### src/rtl/bp_trace_pkg.sv
// Shared types and constants for the branch-trace replay driver.
package bp_trace_pkg;

  localparam int unsigned ID_W      = 3;
  localparam int unsigned CLEAR_LEN = 3;

  typedef enum logic [2:0] {
    S_IDLE,
    S_CLEAR,
    S_RUN,
    S_DRAIN,
    S_DONE
  } state_t;

  typedef struct packed {
    logic [ID_W-1:0] id;
    logic            outcome;
  } trace_entry_t;

endpackage

### src/rtl/branch_trace_ram.sv
// Trace storage: one loader write port, one synchronous read port.
module branch_trace_ram
  import bp_trace_pkg::*;
#(
  parameter int unsigned DEPTH = 64
) (
  input  logic                     clk,
  input  logic                     we,
  input  logic [$clog2(DEPTH)-1:0] waddr,
  input  trace_entry_t             wdata,
  input  logic [$clog2(DEPTH)-1:0] raddr,
  output trace_entry_t             rdata
);

  trace_entry_t mem [DEPTH];

  always_ff @(posedge clk) begin
    if (we) mem[waddr] <= wdata;
    rdata <= mem[raddr];
  end

endmodule

### src/rtl/branch_trace_driver.sv
// Replays a stored (branch ID, outcome) trace into a predictor, clearing it
// first, and counts the mispredictions it reports one cycle after each entry.
module branch_trace_driver #(
  parameter int unsigned DEPTH = 64,
  parameter int unsigned ID_W  = 3,
  parameter int unsigned CNT_W = 16
) (
  input  logic                       clk,
  input  logic                       reset,
  input  logic                       load_we,
  input  logic [$clog2(DEPTH)-1:0]   load_addr,
  input  logic [ID_W-1:0]            load_id,
  input  logic                       load_outcome,
  input  logic [$clog2(DEPTH):0]     trace_len,
  input  logic                       start,
  output logic [ID_W-1:0]            branchID,
  output logic                       outcome,
  output logic                       bp_reset,
  input  logic                       miss,
  output logic                       busy,
  output logic                       done,
  output logic [CNT_W-1:0]           miss_count,
  output logic [CNT_W-1:0]           branch_count
);

  import bp_trace_pkg::*;

  localparam int unsigned AW = $clog2(DEPTH);
  localparam int unsigned LW = AW + 1;

  state_t          state, state_nxt;
  logic [1:0]      clr_cnt;
  logic [AW-1:0]   fptr;
  logic [LW-1:0]   idx, len;
  logic            valid;
  logic            fetch;
  logic            accept_start;
  trace_entry_t    wdata, rdata;

  logic [ID_W-1:0] branch_id_nxt;
  logic            outcome_nxt, bp_reset_nxt, busy_nxt, done_nxt;

  assign wdata = '{id: load_id, outcome: load_outcome};

  branch_trace_ram #(.DEPTH(DEPTH)) u_ram (
    .clk   (clk),
    .we    (load_we & ~busy),
    .waddr (load_addr),
    .wdata (wdata),
    .raddr (fptr),
    .rdata (rdata)
  );

  // Next state, and registered outputs derived from the state being entered
  always_comb begin
    state_nxt     = state;
    branch_id_nxt = '0;
    outcome_nxt   = 1'b0;
    accept_start  = 1'b0;
    case (state)
      S_IDLE, S_DONE: begin
        if (start) begin
          state_nxt    = S_CLEAR;
          accept_start = 1'b1;
        end
      end
      S_CLEAR: begin
        if (clr_cnt == 2'(CLEAR_LEN - 1)) state_nxt = (len == '0) ? S_DRAIN : S_RUN;
      end
      S_RUN: begin
        if (idx == len - LW'(1)) state_nxt = S_DRAIN;
      end
      S_DRAIN: state_nxt = S_DONE;
      default: state_nxt = S_IDLE;
    endcase
    bp_reset_nxt = (state_nxt == S_CLEAR);
    busy_nxt     = (state_nxt == S_CLEAR) || (state_nxt == S_RUN) || (state_nxt == S_DRAIN);
    done_nxt     = (state_nxt == S_DONE);
    if (state_nxt == S_RUN) begin
      branch_id_nxt = ID_W'(rdata.id);
      outcome_nxt   = rdata.outcome;
    end
  end

  always_ff @(posedge clk) begin
    if (reset) begin
      state    <= S_IDLE;
      branchID <= '0;
      outcome  <= 1'b0;
      bp_reset <= 1'b0;
      busy     <= 1'b0;
      done     <= 1'b0;
    end else begin
      state    <= state_nxt;
      branchID <= branch_id_nxt;
      outcome  <= outcome_nxt;
      bp_reset <= bp_reset_nxt;
      busy     <= busy_nxt;
      done     <= done_nxt;
    end
  end

  // Read address runs two entries ahead of the driven entry: RAM latency plus output register
  assign fetch = ((state == S_CLEAR) && (clr_cnt >= 2'(CLEAR_LEN - 2))) || (state == S_RUN);

  always_ff @(posedge clk) begin
    if (reset) begin
      clr_cnt      <= '0;
      fptr         <= '0;
      idx          <= '0;
      len          <= '0;
      valid        <= 1'b0;
      miss_count   <= '0;
      branch_count <= '0;
    end else begin
      valid <= (state == S_RUN);
      if (accept_start) begin
        len          <= trace_len;
        clr_cnt      <= '0;
        fptr         <= '0;
        idx          <= '0;
        miss_count   <= '0;
        branch_count <= '0;
      end else begin
        if (state == S_CLEAR) clr_cnt <= clr_cnt + 2'd1;
        if (fetch) fptr <= fptr + AW'(1);
        if (state == S_RUN) idx <= idx + LW'(1);
        if (valid) begin
          branch_count <= branch_count + CNT_W'(1);
          miss_count   <= miss_count + CNT_W'(miss);
        end
      end
    end
  end

endmodule
### config.mk
export PLATFORM = ihp-sg13g2
export DESIGN_NAME = branch_trace_driver
export DESIGN_NICKNAME = d
export VERILOG_FILES = /design/src/rtl/bp_trace_pkg.sv /design/src/rtl/branch_trace_ram.sv /design/src/rtl/branch_trace_driver.sv
export SDC_FILE = /design/constraint.sdc
export NUM_CORES = 1
export LEC_CHECK = 0
export BUFFER_PORTS_ARGS = -buffer_cell sg13g2_buf_2
export CAP_MARGIN = 20
export CORE_ASPECT_RATIO = 0.8
export CORE_MARGIN = 24
export CORE_UTILIZATION = 55
export DETAILED_ROUTE_END_ITERATION = 10
export PLACE_DENSITY = 0.89
export SLEW_MARGIN = 30
export SYNTH_ARGS = -nofsm -noshare
export SYNTH_HDL_FRONTEND = slang
export SYNTH_SLANG_ARGS = --single-unit
### constraint.sdc
create_clock -name clk -period 1.4 [get_ports clk]
set_input_delay 0.21 -clock clk [delete_from_list [all_inputs] [get_ports clk]]
set_output_delay 0.21 -clock clk [all_outputs]
set_load 0.02 [all_outputs]
==> flow_metrics.py, run 1 <==
metrics = {
    "clocking": {
        "cts_buffers": 50,
        "htreeDepth": 3,
        "clk_latency_ps": 320,
        "cts_sinks": 324,
        "cts_tree": "built",
        "path_clk_slew_ps": 30,
        "cts_max_path_buffers": 3,
        "root_buffer": "buf_8",
    },
    "critical_path": {
        "crit_chain": "buf_16, buf_16, buf_2, mux4_1, mux2_1, a221oi_1, a221oi_1, a21o_1",
        "timing.critical_path.arrival_ps": 1590,
        "worst_path_max_delay_cell": "mux4_1",
        "worst_ep_required_time_ps": 1600,
        "path_class": "reg -> reg",
        "max_stage_delay_ps": 240,
        "end_kind": "flop",
        "startpoint_type": "flop",
        "cp_max_fo": 8,
    },
    "finish": {
        "syn2layout_area_growth_pct": 26.5,
        "layout.nets": 1821,
        "drive_above_1_share": 0.155,
        "diodes": 0,
        "utilization": 0.716,
        "n_fill_cell": 1853,
        "multiInputGateArea_um2": 11300,
        "design_area_um2": 35400,
        "ff_latch_area_um2": 15900,
    },
    "sta": {
        "finalCritPeriodShare": 0.992,
        "finalSetupViolations": 0,
        "drv_fanout": 0,
        "slew_viol_final": 0,
        "finalCriticalPeriod_ps": 1390,
        "fin_hold_ws_ps": 59.1,
        "slew_headroom": 0.898,
        "rsz0062_at_grt": "yes",
        "worst_pin_slew_ps": 257,
        "hold_viol": 0,
        "finClkSkew_ps": 10.4,
        "clock.fmax_ghz": 0.720,
    },
    "flow_run": {
        "max-cap-violations": 0,
    },
    "power_and_ir_drop": {
        "p_comb_frac": 0.061,
        "p_switching_uw": 3790,
        "pwr-share-clk": 0.345,
        "ir_drop_mv": 19.2,
        "pwr_density_cell_nw_per_um2": 670,
        "p_sw_frac": 0.159,
        "p_leak_uw": 1.19,
        "cell_internal_pwr_uw": 20000,
        "power_frac_seq": 0.593,
    },
    "floorplan": {
        "die-area_um2": 75000,
        "die_y_um": 250,
        "num_tap_cells": 0,
        "core_area_um2": 49500,
        "io_pins": 61,
        "die_x_um": 300,
        "num_rows": 52,
        "initial_core_util": 0.566,
    },
    "global_route": {
        "grt_pass1_wl_mm": 85.2,
        "grt_pass1_vias": 11500,
        "grt_max_degree": 9,
        "antenna_found_initial": 0,
        "track_usage": 0.0974,
        "grt_overflow": 0,
    },
    "min_path": {
        "hp-class": "in -> reg",
    },
    "placement": {
        "place_hpwl_mm": 41.3,
        "placed_cell_area_um2": 32600,
        "routabilityCongestion": 0.539,
        "numPortBuffers": 60,
    },
    "detailed_routing": {
        "vias": 10900,
        "detail_route.wl_per_cell_um": 31.9,
        "drt_pass1_iterations": 5,
        "drt_iter0_drc": 775,
        "drc_errors": 0,
        "routed_wl_mm": 57.6,
        "ant_nets": 0,
        "viasPerCell": 6.03,
    },
    "synth": {
        "ys_types": 36,
        "seq_area_frac_synth": 0.567,
        "synth_area_per_cell_um2": 22.7,
        "synthCells": 1233,
        "synthesis.area_um2": 28000,
        "yosys_warnings": 1,
        "synth-seq-cells": 324,
    },
    "outcome": {
        "status": "finished clean",
    },
}
==> repair_timing <==
action,CTS,global route
hold buffers,0,0
setup endpoints to repair,20,51
resized for setup,11,39
pin swaps,1,20
setup buffers,1,10
==> flip-flops by register name, summed over array words and instances, names as in the netlist, 2 cells and up <==
register      flops
branchID          3
branch_count     16
clr_cnt           2
fptr              6
idx               7
len               7
miss_count       16
state             2
u_ram.mem       256
u_ram.rdata       4
==> final cells by class <==
type / instances / share of cell area
clock buffer: 57 / 0.0674
clock inverter: 1 / 0.000307
inverter: 12 / 0.00189
multi-input combinational: 793 / 0.320
sequential: 324 / 0.448
tie: 324 / 0.0663
timing repair buffer: 294 / 0.0963
==> cells in the mapped netlist (all sizes together) <==
cell	n	area, um^2
a21o	3	38.1
a21oi	26	236
a221oi	10	145
a22oi	11	119
and2	12	109
and3	2	25.4
and4	3	45.4
buf	103	826
dfrbpq	324	15900
inv	12	65.3
mux2	281	5100
mux4	46	1750
nand2	46	341
nand2b	35	318
nand3	24	218
nand3b	2	25.4
nand4	11	120
nor2	134	976
nor2b	31	281
nor3	18	178
nor4	10	120
o21ai	30	272
or2	3	27.2
or3	1	12.7
or4	2	29.0
tiehi	1	7.26
xnor2	29	421
xor2	23	334
==> power groups by stage <==
| stage | clock network [uW] | logic, uW | registers, uW |
|---|---|---|---|
| finish | 8210 | 1450 | 14100 |
| global route | 8550 | 1570 | 14200 |
| CTS | 8210 | 1380 | 14100 |
| detailed placement | 0 | 1360 | 14200 |
| global placement | 0 | 1310 | 14100 |
| floorplan | 0 | 1030 | 14000 |
==> kinds of logic after synthesis <==
group,share of synthesized area
simple gates,0.101
mux,0.245
flops,0.567
buf+inv,0.0318
compound gates,0.0289
xor+xnor,0.0269
other cells,0.000259
==> metal layers <==
metal	vias to the layer above	track usage	routed length [um]
Metal1	5452	-	-
Metal4	4	0.00731	2210
Metal3	322	0.157	25200
Metal5	-	0	8
Metal2	5099	0.234	30200
==> worst max-delay path: cells and delay by family (launching register included) <==
kind / cells / cell delay (ps)
mux: 2 / 410
flops: 1 / 200
buf+inv: 3 / 270
compound gates: 3 / 400
==> final timing paths <==
check,start,to,slack (ps),cells after the start
hold reg to reg,u_ram.rdata[2],branchID[1],260,1
setup / recovery,fptr[0],u_ram.rdata[0],10,8
setup reg to reg,fptr[0],u_ram.rdata[0],10,8
hold / removal,reset,valid,60,2
==> per-stage QoR <==
stage / setup TNS, ps / worst slack [ps] / power (uW) / std cells
global placement: -2820 / -138 / 15400 / 1736
global route: -178 / -63.5 / 24300 / 1805
finish: 0 / 11.2 / 23800 / 1805
detailed placement: -4800 / -119 / 15500 / 1736
CTS: 0 / 0.260 / 23700 / 1795
floorplan: 0 / 23.6 / 15000 / 1556
==> cells in the final DEF, fill, tap and decap left out, drive strengths merged <==
| master | n |
|---|---|
| a21o | 3 |
| a21oi | 26 |
| a221oi | 10 |
| a22oi | 11 |
| and2 | 12 |
| and3 | 2 |
| and4 | 3 |
| buf | 351 |
| dfrbpq | 324 |
| inv | 13 |
| mux2 | 281 |
| mux4 | 46 |
| nand2 | 46 |
| nand2b | 35 |
| nand3 | 24 |
| nand3b | 2 |
| nand4 | 11 |
| nor2 | 134 |
| nor2b | 31 |
| nor3 | 18 |
| nor4 | 10 |
| o21ai | 30 |
| or2 | 3 |
| or3 | 1 |
| or4 | 2 |
| tiehi | 324 |
| xnor2 | 29 |
| xor2 | 23 |
Note: power is estimated with default switching activity, not from simulation.
==> run 2: changes to the inputs <==
--- a/config.mk
+++ b/config.mk
@@ -5,7 +5,7 @@
 export SDC_FILE = /design/constraint.sdc
 export NUM_CORES = 1
 export LEC_CHECK = 0
-export BUFFER_PORTS_ARGS = -buffer_cell sg13g2_buf_2
+export BUFFER_PORTS_ARGS = -buffer_cell sg13g2_buf_1
 export CAP_MARGIN = 20
 export CORE_ASPECT_RATIO = 0.8
 export CORE_MARGIN = 24
==> flow_metrics.py, run 2 (synthesis results as in run 1) <==
metrics = {
    "floorplan": {
        "io_pins": 61,
        "core_area_um2": 49500,
        "die-area_um2": 75000,
        "initial_core_util": 0.566,
        "num_tap_cells": 0,
        "die_x_um": 300,
        "die_y_um": 250,
        "num_rows": 52,
    },
    "finish": {
        "largest_reg_flops": 256,
        "syn2layout_area_growth_pct": 25.4,
        "regMostFlops": "u_ram.mem",
        "layout.nets": 1825,
        "reg_top3": "u_ram.mem x256, branch_count x16, miss_count x16",
        "final_common_cell": "tiehi",
        "utilization": 0.709,
        "drive_above_1_share": 0.124,
        "design_area_um2": 35100,
        "n_fill_cell": 1911,
        "layout_common_cells": "tiehi (324), dfrbpq_1 (320), mux2_1 (281)",
        "diodes": 0,
    },
    "sta": {
        "slew_headroom": 0.887,
        "rsz0062_at_grt": "yes",
        "finalCritPeriodShare": 1.02,
        "drv_fanout": 0,
        "worst_slack_ps": -26.2,
        "worst_pin_slew_ps": 284,
        "fin_hold_ws_ps": 64.4,
        "clock.fmax_ghz": 0.701,
        "slew_viol_final": 0,
        "finalCriticalPeriod_ps": 1430,
        "fin_setup_tns_ps": -58.4,
        "finClkSkew_ps": 9.72,
        "hold_viol": 0,
        "finalSetupViolations": 3,
    },
    "clocking": {
        "cts_max_path_buffers": 3,
        "cts_sinks": 324,
        "root_buffer": "buf_8",
        "cts_buffers": 50,
        "clk_latency_ps": 320,
        "htreeDepth": 3,
        "path_clk_slew_ps": 30,
        "cts_tree": "built",
    },
    "global_route": {
        "grt_overflow": 0,
        "antenna_found_initial": 0,
        "grt_pass1_wl_mm": 86.3,
        "grt_max_degree": 9,
        "track_usage": 0.0983,
        "grt_pass1_vias": 11600,
    },
    "critical_path": {
        "cp_top_family": "compound AO/OA/AOI/OAI gates",
        "worst_ep_required_time_ps": 1600,
        "worstReg2RegEnd": "u_ram.rdata[0]",
        "worst_path_max_delay_cell": "a221oi_1",
        "cp_max_fo": 8,
        "r2r_cells": 8,
        "path_class": "reg -> reg",
        "critPathBufInv": 3,
        "startpoint_type": "flop",
        "max_stage_delay_ps": 280,
        "timing.critical_path.arrival_ps": 1620,
        "rr_startpoint": "fptr[0]",
        "crit_chain": "buf_8, buf_16, buf_2, mux4_1, nand2b_1, o21ai_1, a221oi_1, a21o_1",
        "end_kind": "flop",
        "reg2reg_slack_ps": -30,
    },
    "min_path": {
        "hp-class": "in -> reg",
        "min-delay-start": "trace_len[0]",
        "hold_depth": 3,
        "hold_end": "len[0]",
    },
    "outcome": {
        "violations": "setup timing",
        "status": "finished with violations",
    },
    "detailed_routing": {
        "routed_wl_mm": 57.0,
        "drt_iter0_drc": 606,
        "ant_nets": 0,
        "drc_errors": 0,
        "vias": 11100,
        "viasPerCell": 6.13,
        "detail_route.wl_per_cell_um": 31.5,
        "drt_pass1_iterations": 5,
    },
    "power_and_ir_drop": {
        "pwr_density_cell_nw_per_um2": 676,
        "ir_drop_mv": 16.5,
        "p_leak_uw": 1.19,
    },
    "placement": {
        "routabilityCongestion": 0.548,
        "numPortBuffers": 60,
        "placed_cell_area_um2": 32400,
        "place_hpwl_mm": 40.7,
    },
    "flow_run": {
        "max-cap-violations": 0,
    },
}
## run 2: changes by cell type in the layout (fill, tap and decap cells not counted), sizes merged
cell	previous run	this run
buf	351	355
## run 2: worst max-delay path by stage
| stage | startpoint | endpoint | slack (ps) | cells after the start |
|---|---|---|---|---|
| floorplan | miss_count[0] | miss_count[14] | 20 | 7 |
| global placement | load_we | u_ram.mem[54][0] | -130 | 9 |
| detailed placement | load_we | u_ram.mem[54][0] | -120 | 9 |
| CTS | fptr[1] | u_ram.rdata[0] | -1 | 7 |
| global route | fptr[0] | u_ram.rdata[3] | -110 | 9 |
| finish | fptr[0] | u_ram.rdata[0] | -30 | 8 |
## run 2: final cells by class
cell class                      instances  area [um^2]  share of cell area
Clock inverter                          1         10.9            0.000310
Clock buffer                           57         2390              0.0680
Multi-Input combinational cell        793        11300               0.323
Timing Repair Buffer                  298         3080              0.0876
Sequential cell                       324        15900               0.452
Inverter                               12         67.1             0.00191
Tie cell                              324         2350              0.0670
## run 2: timing repair
action	in CTS	in global routing
endpoints found under the hold margin	0	0
setup endpoints to repair	13	21
gates resized for setup	20	27
hold buffers	0	0
setup buffers	3	10
cloned	0	0
pin swaps	7	16
## run 2: metrics by stage
step / std cells / total power (uW) / worst slack, ps
floorplan: 1556 / 15000 / 23.6
global placement: 1738 / 15400 / -125
detailed placement: 1738 / 15500 / -125
CTS: 1799 / 23700 / -1.07
global route: 1809 / 24300 / -111
finish: 1809 / 23700 / -26.2
## run 2: worst reg2reg max path, stage delays in order (launching register included)
cell and delay [ps]:
dfrbpq_2 190, buf_8 110, buf_16 110, buf_2 80, mux4_1 200, nand2b_1 80, o21ai_1 120, a221oi_1 280
a21o_1 130
## run 2: per-layer routing
layer | vias up | GRT usage | wire length (um)
Metal4 | 16 | 0.00460 | 2930
Metal3 | 439 | 0.157 | 24800
Metal2 | 5171 | 0.240 | 29100
Metal1 | 5461 | - | -
Metal5 | - | 0.000552 | 199
## run 2: power breakdown
group	total [uW]	internal (uW)	switching [uW]
Combinational	1430	793	641
Sequential	14100	13700	344
Clock	8210	5430	2780
